<file path="config.mk">
export PLATFORM = asap7
export DESIGN_NAME = ram_burst_reader
export DESIGN_NICKNAME = d
export VERILOG_FILES = /design/src/rtl/ram_burst_reader.sv
export SDC_FILE = /design/constraint.sdc
export NUM_CORES = 1
export LEC_CHECK = 0
export BUFFER_PORTS_ARGS = -buffer_cell BUFx2_ASAP7_75t_R
export CORE_MARGIN = 1
export CORE_UTILIZATION = 58
export CORNER = BC
export CTS_CLUSTER_DIAMETER = 25
export CTS_CLUSTER_SIZE = 30
export DETAILED_ROUTE_END_ITERATION = 12
export PLACE_DENSITY_LB_ADDON = 0.08
export SYNTH_ARGS = -nofsm -noshare
export SYNTH_HDL_FRONTEND = slang
export SYNTH_SLANG_ARGS = --single-unit
</file>
<file path="constraint.sdc">
# times in ps, capacitances in fF
create_clock -name clock -period 330 [get_ports clock]
set_input_delay 66 -clock clock [delete_from_list [all_inputs] [get_ports clock]]
set_output_delay 66 -clock clock [all_outputs]
set_load 10 [all_outputs]
</file>
<file path="src/rtl/ram_burst_reader.sv">
// Burst read initiator for a 1-cycle-latency synchronous RAM, streaming words out through a prefetch FIFO.
// Optional: define BURST_CHECKSUM_EN to add a per-burst XOR checksum output.
module ram_burst_reader #(
  parameter int ADDR_W     = 12,
  parameter int DATA_W     = 128,
  parameter int LEN_W      = 13,
  parameter int FIFO_DEPTH = 4
) (
  input  logic              clock,
  input  logic              reset,
  input  logic              start,
  input  logic [ADDR_W-1:0] base_addr,
  input  logic [LEN_W-1:0]  burst_len,
  output logic              busy,
  output logic              done,
  output logic [ADDR_W-1:0] rd_addr,
  output logic              read_en,
  input  logic [DATA_W-1:0] ram_rdata,
  output logic [DATA_W-1:0] m_data,
  output logic              m_valid,
  input  logic              m_ready
`ifdef BURST_CHECKSUM_EN
  ,
  output logic [DATA_W-1:0] checksum
`endif
);
  localparam int PTR_W = $clog2(FIFO_DEPTH);
  localparam int CNT_W = PTR_W + 1;
  localparam int OCC_W = PTR_W + 2;

  typedef enum logic [1:0] {IDLE, FETCH, DRAIN, DONE} state_t;

  state_t            state;
  logic [LEN_W-1:0]  len_q, issued, accepted;
  logic              rd_pend;
  logic [DATA_W-1:0] mem [FIFO_DEPTH];
  logic [PTR_W-1:0]  wr_ptr, rd_ptr;
  logic [CNT_W-1:0]  fifo_count;
  logic [OCC_W-1:0]  occupancy;
  logic              push, pop, can_issue, last_pop;

  assign push    = rd_pend;
  assign m_valid = (fifo_count != '0);
  assign pop     = m_valid & m_ready;
  assign m_data  = m_valid ? mem[rd_ptr] : '0;

  // Reserve a slot for every word still on its way from the RAM.
  assign occupancy = OCC_W'(fifo_count) + OCC_W'(read_en) + OCC_W'(rd_pend);
  assign can_issue = occupancy < OCC_W'(FIFO_DEPTH);
  assign last_pop  = pop && ((accepted + LEN_W'(1)) == len_q);

  always_ff @(posedge clock) begin
    if (push) mem[wr_ptr] <= ram_rdata;
  end

  always_ff @(posedge clock) begin
    if (reset) begin
      wr_ptr     <= '0;
      rd_ptr     <= '0;
      fifo_count <= '0;
    end else begin
      if (push) wr_ptr <= wr_ptr + PTR_W'(1);
      if (pop)  rd_ptr <= rd_ptr + PTR_W'(1);
      case ({push, pop})
        2'b10:   fifo_count <= fifo_count + CNT_W'(1);
        2'b01:   fifo_count <= fifo_count - CNT_W'(1);
        default: fifo_count <= fifo_count;
      endcase
    end
  end

  always_ff @(posedge clock) begin
    if (reset) begin
      state    <= IDLE;
      busy     <= 1'b0;
      done     <= 1'b0;
      read_en  <= 1'b0;
      rd_addr  <= '0;
      rd_pend  <= 1'b0;
      len_q    <= '0;
      issued   <= '0;
      accepted <= '0;
    end else begin
      rd_pend <= read_en;
      read_en <= 1'b0;
      done    <= 1'b0;
      if (pop) accepted <= accepted + LEN_W'(1);
      case (state)
        IDLE: begin
          if (start) begin
            len_q    <= burst_len;
            busy     <= 1'b1;
            accepted <= '0;
            if (burst_len == '0) begin
              issued <= '0;
              done   <= 1'b1;
              state  <= DONE;
            end else begin
              // First read goes out the cycle after start.
              read_en <= 1'b1;
              rd_addr <= base_addr;
              issued  <= LEN_W'(1);
              state   <= (burst_len == LEN_W'(1)) ? DRAIN : FETCH;
            end
          end
        end
        FETCH: begin
          if (can_issue) begin
            read_en <= 1'b1;
            rd_addr <= rd_addr + ADDR_W'(1);
            issued  <= issued + LEN_W'(1);
            if ((issued + LEN_W'(1)) == len_q) state <= DRAIN;
          end
        end
        DRAIN: begin
          if (last_pop) begin
            done  <= 1'b1;
            state <= DONE;
          end
        end
        DONE: begin
          busy  <= 1'b0;
          state <= IDLE;
        end
        default: state <= IDLE;
      endcase
    end
  end

`ifdef BURST_CHECKSUM_EN
  always_ff @(posedge clock) begin
    if (reset)                       checksum <= '0;
    else if (state == IDLE && start) checksum <= '0;
    else if (pop)                    checksum <= checksum ^ m_data;
  end
`endif

endmodule

</file>
---- Word level (Yosys, flattened, before mapping) ----
Memory sizes are Yosys's and may differ from the RTL's. A register that Yosys moved wholly into a read port is not among the register bits.
Cells that the tools add are included.
word-level totals
  bits in writable memories ............... 512
  bits in registers ....................... 64
  output and inout port bits .............. 144
  memories ................................ 1
  word-level logic and storage cells ...... 83
operators by class
  bitwise gates (word level) .............. 1
  eq/ne operators ......................... 13
  $add $sub $neg .......................... 9
  reduce and logical (&&, ||, !) cells .... 12
  multiplexer cells ....................... 34
  order comparisons ....................... 1
memories
  memory  words  bits a word  read ports  clocked after memory_dff  write ports  line  RTL
  mem     4      128          1           1                         1            36    logic [DATA_W-1:0] mem [FIFO_DEPTH];
operators with widths
  operator                                             number
  two-way mux 128 bit                                  1
  two-way mux 13 bit                                   5
  two-way mux 12 bit                                   3
  adder 13 x 1 -> 13 bit (second input constant)       2
  == test 13 bit                                       2
  case mux 13 bit (2 select lines)                     1
  case mux 12 bit (2 select lines)                     1
  two-way mux 2 bit                                    8
  == test 13 x 1 -> 1 bit (second input constant)      1
  logical NOT 13 bit                                   1
  adder 12 x 1 -> 12 bit (second input constant)       1
  two-way mux 1 bit                                    10
  inequality test 2 bit (second input constant)        5
  case mux 2 bit (4 select lines)                      1
  AND reduction 4 bit                                  2
  == test 2 bit (second input constant)                3
  case mux 1 bit (2 select lines)                      3
  case mux 3 bit (2 select lines)                      1
  nonzero test 2 bit                                   3
  adder 2 x 1 -> 2 bit (second input constant)         2
  adder 3 x 1 -> 4 bit                                 1
  adder 4 x 1 -> 4 bit                                 1
  == test 2 x 1 -> 1 bit (second input constant)       2
  < comparator 4 x 3 -> 1 bit (second input constant)  1
  8 further kinds                                      9

---- Depth between registers and ports, before layout ----
Gate-level depths: netlist (run 1).
  depth in word-level cells ............... 5
  gate-level depth with buffers ........... 10
  mapped depth without buffers ............ 7

---- Worst setup path before layout (run 1) ----
Ideal clock, no wire load.
  path type ............................... register to register
  from .................................... register accepted[0]
  to ...................................... register done
  cell stages (with the launch flop) ...... 10
  data arrival time ....................... 243.6 ps
  path buffers ............................ 2
  data required time ...................... 314.7 ps
  setup slack ............................. 71.1 ps
  library setup time ...................... 15.3 ps
  path through ............................ DFFHQNx1 -> BUFx2 -> OR3x1 -> BUFx2 -> OR4x1 -> XNOR2x2 -> AND4x1 -> AND5x1 -> AO22x1 -> AND3x1
between the ends
  cells in the longest elaborated chain, start to end .. 5
RTL lines
  element                          line  RTL
  from (decl)                      34    logic [LEN_W-1:0] len_q, issued, accepted;
  from (signal assigned)           87    if (pop) accepted <= accepted + LEN_W'(1);
  adder 13 x 1 -> 13 bit           50    assign last_pop = pop && ((accepted + LEN_W'(1)) == len_q);
  == test 13 bit                   50
  logical AND 1 bit                50
  two-way mux 1 bit                116   if (last_pop) begin
  case mux 1 bit (2 select lines)  88    case (state)
  to (signal assigned)             86    done <= 1'b0;
  to (signal assigned)             96    done <= 1'b1;
  to (signal assigned)             117   done <= 1'b1;
  to (decl)                        15    output logic done,
No other way between the ends.
A chain may end at the register's enable or synchronous reset.

==> results of run 1 <==
power groups by stage:
| stage | logic [uW] | clock network (uW) | registers [uW] |
|---|---|---|---|
| 2_1_floorplan | 4050 | 0 | 4760 |
| 6_report | 5140 | 1510 | 4760 |
| 5_1_grt | 5310 | 1580 | 4810 |
| 3_5_place_dp | 4630 | 0 | 4850 |
| 3_3_place_gp | 4600 | 0 | 4840 |
| 4_1_cts | 4800 | 1520 | 4750 |
metrics by stage:
step / cell area [um2] / total power, uW / util, %
5_1_grt: 448 / 11700 / 67.4
3_5_place_dp: 412 / 9480 / 62.0
3_3_place_gp: 412 / 9440 / 62.0
6_report: 448 / 11400 / 67.4
4_1_cts: 426 / 11100 / 64.1
2_1_floorplan: 392 / 8810 / -
what timing repair did:
action	4_1_cts	5_1_grt
setup endpoints to repair	129	128
setup buffers	5	30
pin swaps	18	50
endpoints found under the hold margin	32	13
hold buffers	13	5
resized for setup	179	338
cloned	2	44
metal layers:
layer  part of all wire, %  vias to the layer above
M3                      47                     1520
M2                      40                    14800
M6                   0.035                        0
M5                     3.5                        2
M1                       -                    10800
M4                      10                      209
M7                       0                        -
registers in the layout, summed over array words and instances (netlist names), 2 cells and up, named ones only:
register    count
mem           512
accepted       13
issued         13
rd_addr        12
wr_ptr          2
fifo_count      3
state           2
len_q          13
rd_ptr          2
cells in the final DEF, fill, tap and decap left out, drive strengths merged:
cell	count
NOR2	532
AOI211	2
BUF	502
DFFHQN	578
CKINVDC	1
OR4	13
NOR3	3
AO32	2
AND5	2
NAND2	286
AO221	2
AO21	535
AND3	26
INV	307
OA21	148
OA211	278
NAND3	2
AND4	5
OR3	35
XNOR2	33
XOR2	17
MAJ	1
OR2	12
AOI21	9
OR5	9
AO22	10
OAI21	17
OA22	1
AND2	20
logic make-up after synthesis:
group,share of synthesized area (%)
flops,43.0
simple gates,21.4
compound gates,25.5
fa+ha+maj,0.0335
xor+xnor,2.05
buf+inv,8.07
area by class of cell:
type / count / area share, %
multi-input cells: 2000 / 43.2
flip-flops and latches: 578 / 37.6
repair buffers: 471 / 12.8
inverters: 305 / 2.99
clock buffers: 31 / 1.68
well taps: 238 / 1.55
clock inverters: 2 / 0.130
repair inverters: 1 / 0.0195
Yosys cell counts (all sizes together), types with 3 or more instances:
library cell  instances
NOR2                532
AND4                  5
AO22                 10
NOR3                  3
AO21                535
DFFHQN              578
OR4                  13
AND3                 26
XOR2                 17
OAI21                17
AND2                 20
OR2                  12
OR5                   9
OR3                  35
BUF                 247
NAND2               286
XNOR2                33
INV                 305
OA21                148
OA211               278
AOI21                 9
how the worst max path moves through the flow:
stage | from | end | slack (ps) | cells after the start
detailed placement | fifo_count[0] | accepted[9] | 47 | 5
CTS | register | m_data[8] | -5 | 6
global placement | fifo_count[0] | accepted[9] | 52 | 5
global route | register | m_data[114] | -22 | 8
finish | register | m_data[114] | -11 | 8
floorplan | accepted[0] | done | 71 | 9
worst register-to-register path: cells and delay by family, from the launching register on:
kind | cells | stage delay, ps
AO/OA/AOI/OAI | 2 | 35
flip-flops | 1 | 61
AND/OR/NAND/NOR | 5 | 168
==> impl_metrics.env, run 1 <==
export IMPL_final_cells=3626
export IMPL_start_util_pct=58.9
export IMPL_synthFlopType="DFFHQNx1"
export IMPL_cts_buffers_inserted=23
export IMPL_wirelength_um=8520
export IMPL_dpl_hpwl_um=5290
export IMPL_crit_slowest_cell="DFFHQNx3"
export IMPL_drt_vias_per_instance=7.53
export IMPL_grt_use_m3_pct=23.3
export IMPL_period_needed_ps=341
export IMPL_clock_sinks=578
export IMPL_layout_area_seq_um2=169
export IMPL_die_width_um=28.0
export IMPL_synth_area_leaders="DFFHQNx1 43%, AO21x1 12%, NOR2x1 12%"
export IMPL_clock_fmax_mhz=2930
export IMPL_max_slew_margin_rel_pct=62.7
export IMPL_synth_seq_cells=578
export IMPL_layout_drive_gt1_share_pct=31.1
export IMPL_finalNetCount=3537
export IMPL_multi_input_comb_area_um2=194
export IMPL_h_tree_depth=1
export IMPL_synth_largest_area_cell="DFFHQNx1"
export IMPL_hold_worst_slack_ps=3.95
export IMPL_path_cells="BUFx6f > BUFx16f > BUFx6f > BUFx12f > NAND2x1 > OA211x2 > OA21x2 > BUFx4f"
export IMPL_r2r_end="state[1]"
export IMPL_ff2ff_path_depth=7
export IMPL_violations="negative setup slack"
export IMPL_async_flop_share_pct=0
export IMPL_num_rows=95
export IMPL_post_place_ws_ps=46.5
export IMPL_tightest_slew_ps=119
export IMPL_cts_root_buf="BUFx8"
export IMPL_leakage_uw=0.328
export IMPL_num_vias=27300
export IMPL_syn_nets=3287
export IMPL_tritoncts="built"
export IMPL_critPathBufInv=5
export IMPL_synth_area_per_cell_um2=0.125
export IMPL_core_um2=665
export IMPL_yosysUniqueCellTypes=34
export IMPL_route_m4_wl_um=848
export IMPL_min_path_cells=2
export IMPL_clk_latency_ps=75
export IMPL_grt_pass1_vias=24200
export IMPL_diodes=0
export IMPL_post_route_drc_count=0
export IMPL_placement_io_buffers=300
export IMPL_switching_share_pct=35.5
export IMPL_m2_length_um=3380
export IMPL_clockBufferDepth=3
export IMPL_fin_skew_ps=8.75
export IMPL_pwr_share_comb_pct=45.0
export IMPL_dr_first_iter_drc_count=636
export IMPL_crit_top_cell="BUFx6f"
export IMPL_grt_use_m4_pct=2.69
export IMPL_grt_overflow=0
export IMPL_post_drt_wl_per_cell_um=2.35
export IMPL_clk_pin_slew_worst_paths_ps=21
export IMPL_cp_required_ps=264
export IMPL_fp_dieArea_um2=783
export IMPL_syn2layout_area_growth_pct=14.4
export IMPL_synth_top_area_share_pct=43.0
export IMPL_synth_warnings=1
export IMPL_top_usage_layer="M2"
export IMPL_critical_path_peak_fanout=9
export IMPL_hold_viol=0
export IMPL_pwr_share_clk_pct=13.2
export IMPL_grt_max_degree=129
export IMPL_p_int_uw=7360
export IMPL_gr_usage_m2_pct=28.4
export IMPL_gp_congestion=0.577
export IMPL_worstHoldPathType="in2reg"
export IMPL_period_share_pct=103
export IMPL_fin_setup_tns_ps=-300
export IMPL_rsz0062_at_grt="yes"
export IMPL_maxCapViolCount=0
export IMPL_hp_start="ram_rdata[123]"
export IMPL_crit_type="reg2out"
export IMPL_cp_slowest_stage_delay_ps=58
export IMPL_drtPass1Iterations=4
export IMPL_power_frac_seq_pct=41.8
export IMPL_drv_slew=0
export IMPL_whs_endpoint="mem[2][123]"
export IMPL_synthCells=3130
export IMPL_ir_worst_vdd_mv=8.36
export IMPL_wl_m3_um=3990
export IMPL_r2r_start="issued[0]"
export IMPL_fill_cells=3391
export IMPL_setup_ws_ps=-10.8
export IMPL_ant_nets=0
export IMPL_grt_util_all_layers_pct=11.7
export IMPL_status="complete, but fails checks"
export IMPL_netlist_area_um2=392
export IMPL_power_density_nw_per_um2=25400
export IMPL_switching_power_uw=4050
export IMPL_setup_violations=61
export IMPL_end_kind="primary output"
export IMPL_crit_family="buffers and inverters"
export IMPL_dp_cells=3494
export IMPL_die_height_um=28.0
export IMPL_grt_pass1_wl_um=12300
export IMPL_critPathLaunchType="register"
export IMPL_ys_seq_area_share_pct=43.0
export IMPL_r2r_setup_slack_ps=59
export IMPL_cp_arrival_ps=275
export IMPL_ios=301
Power figures use the tool's default switching activity.
==> inputs of run 2 (changes only) <==
--- a/config.mk
+++ b/config.mk
@@ -6,13 +6,14 @@
 export NUM_CORES = 1
 export LEC_CHECK = 0
 export BUFFER_PORTS_ARGS = -buffer_cell BUFx2_ASAP7_75t_R
-export CORE_MARGIN = 1
+export CORE_MARGIN = 2.5
 export CORE_UTILIZATION = 58
 export CORNER = BC
 export CTS_CLUSTER_DIAMETER = 25
 export CTS_CLUSTER_SIZE = 30
 export DETAILED_ROUTE_END_ITERATION = 12
-export PLACE_DENSITY_LB_ADDON = 0.08
+export GPL_ROUTABILITY_DRIVEN = 0
+export PLACE_DENSITY = 0.82
 export SYNTH_ARGS = -nofsm -noshare
 export SYNTH_HDL_FRONTEND = slang
 export SYNTH_SLANG_ARGS = --single-unit
==> impl_metrics.env, run 2 (same netlist as run 1, synthesis figures left out) <==
export IMPL_critical_path_peak_fanout=31
export IMPL_largest_reg_flops=512
export IMPL_wirelength_um=8450
export IMPL_power_total_uw=11300
export IMPL_dp_cells=3506
export IMPL_ir_worst_vdd_mv=9.30
export IMPL_power_density_nw_per_um2=25900
export IMPL_grt_overflow=0
export IMPL_cts_root_buf="BUFx8"
export IMPL_critPathLaunchType="register"
export IMPL_drt_vias_per_instance=7.47
export IMPL_die_width_um=31.0
export IMPL_grt_util_all_layers_pct=9.99
export IMPL_syn2layout_area_growth_pct=11.0
export IMPL_num_vias=26800
export IMPL_ant_nets=0
export IMPL_diodes=0
export IMPL_hold_worst_slack_ps=4.51
export IMPL_setup_violations=4
export IMPL_dpl_hpwl_um=5770
export IMPL_layout_common_cells="574 x DFFHQNx1, 535 x AO21x1, 532 x NOR2x1"
export IMPL_cts_buffers_inserted=23
export IMPL_leakage_uw=0.300
export IMPL_dpl_instance_area_um2=413
export IMPL_post_route_drc_count=0
export IMPL_layout_drive_gt1_share_pct=29.5
export IMPL_crit_type="reg2out"
export IMPL_hold_viol=0
export IMPL_h_tree_depth=1
export IMPL_maxCapViolCount=0
export IMPL_ios=301
export IMPL_clk_latency_ps=74
export IMPL_tritoncts="built"
export IMPL_cp_required_ps=264
export IMPL_post_drt_wl_per_cell_um=2.36
export IMPL_fp_dieArea_um2=960
export IMPL_num_rows=95
export IMPL_placement_io_buffers=300
export IMPL_finalNetCount=3493
export IMPL_fin_skew_ps=9.44
export IMPL_worstHoldPathType="in2reg"
export IMPL_status="complete, but fails checks"
export IMPL_max_slew_margin_rel_pct=62.3
export IMPL_setup_ws_ps=-1.48
export IMPL_cp_arrival_ps=265
export IMPL_period_share_pct=100
export IMPL_die_height_um=31.0
export IMPL_end_kind="primary output"
export IMPL_clockBufferDepth=3
export IMPL_clock_fmax_mhz=3020
export IMPL_start_util_pct=58.9
export IMPL_drtPass1Iterations=4
export IMPL_core_um2=665
export IMPL_clock_sinks=578
export IMPL_mostFrequentLayoutCell="DFFHQNx1"
export IMPL_fin_setup_tns_ps=-3.52
export IMPL_rsz0062_at_grt="yes"
export IMPL_grt_pass1_vias=24800
export IMPL_clk_pin_slew_worst_paths_ps=20
export IMPL_drv_slew=0
export IMPL_period_needed_ps=331
export IMPL_grt_max_degree=91
export IMPL_tightest_slew_ps=121
export IMPL_fin_area_um2=435
export IMPL_dr_first_iter_drc_count=679
export IMPL_grt_pass1_wl_um=12900
export IMPL_regMostFlops="mem"
export IMPL_violations="negative setup slack"
export IMPL_final_cells=3582
[run 2: cell count changes in the layout (fill, tap and decap cells not counted), sizes merged]
cell	delta
BUF	-44
[run 2: report_power, final]
group          internal [uW]  switching (uW)
combinational           2550            2470
clock                    643             846
sequential              4070             684
total                   7260            4000
[run 2: worst paths after layout]
path	startpoint	end	slack [ps]	cells after the start
worst min register to register	rd_ptr[0]	register	46	2
worst min-delay path	ram_rdata[57]	mem[2][57]	5	2
worst max-delay path	register	m_data[98]	-1	6
worst max register to register	accepted[0]	done	58	7
[run 2: timing repair]
action                                 in CTS  in global routing
setup buffers                               7                  8
endpoints found under the hold margin      60                  0
cloned                                      3                  7
pin swaps                                  14                 38
gates resized for setup                    93                246
setup endpoints to repair                 129                128
hold buffers                               18                  0
[run 2: final cells by class]
class                           count  area (um2)
Fill cell                        3167         230
Multi-Input combinational cell   2000         192
Sequential cell                   578         169
Timing Repair Buffer              426        45.4
Inverter                          305        13.4
Clock buffer                       32        7.60
Tap cell                          238        6.94
Clock inverter                      1       0.437
Timing Repair inverter              2       0.204
[run 2: per-stage QoR]
| stage | util [%] | worst slack [ps] |
|---|---|---|
| floorplan | - | 71.1 |
| global placement | 62.2 | 47.8 |
| detailed placement | 62.2 | 46.5 |
| CTS | 64.2 | -4.11 |
| global route | 65.4 | -11.2 |
| finish | 65.4 | -1.48 |
[run 2: critical path, cell delays in order, from the launching register on]
cell and delay (ps):
DFFHQNx3 57, BUFx6f 20, BUFx10 25, NAND2x1 13
OA211x2 20, OA21x2 15, BUFx3 20
[run 2: routing by layer]
layer / up-vias / global-route usage (%) / share of wire (%) / routed length (um)
M1: 10700 / - / - / -
M6: 0 / 0 / 0 / 0
M3: 1589 / 20.0 / 47 / 3980
M4: 219 / 3.48 / 12 / 1050
M2: 14200 / 22.4 / 36 / 3030
M7: - / 0 / 0 / 0
M5: 4 / 2.78 / 4.6 / 387
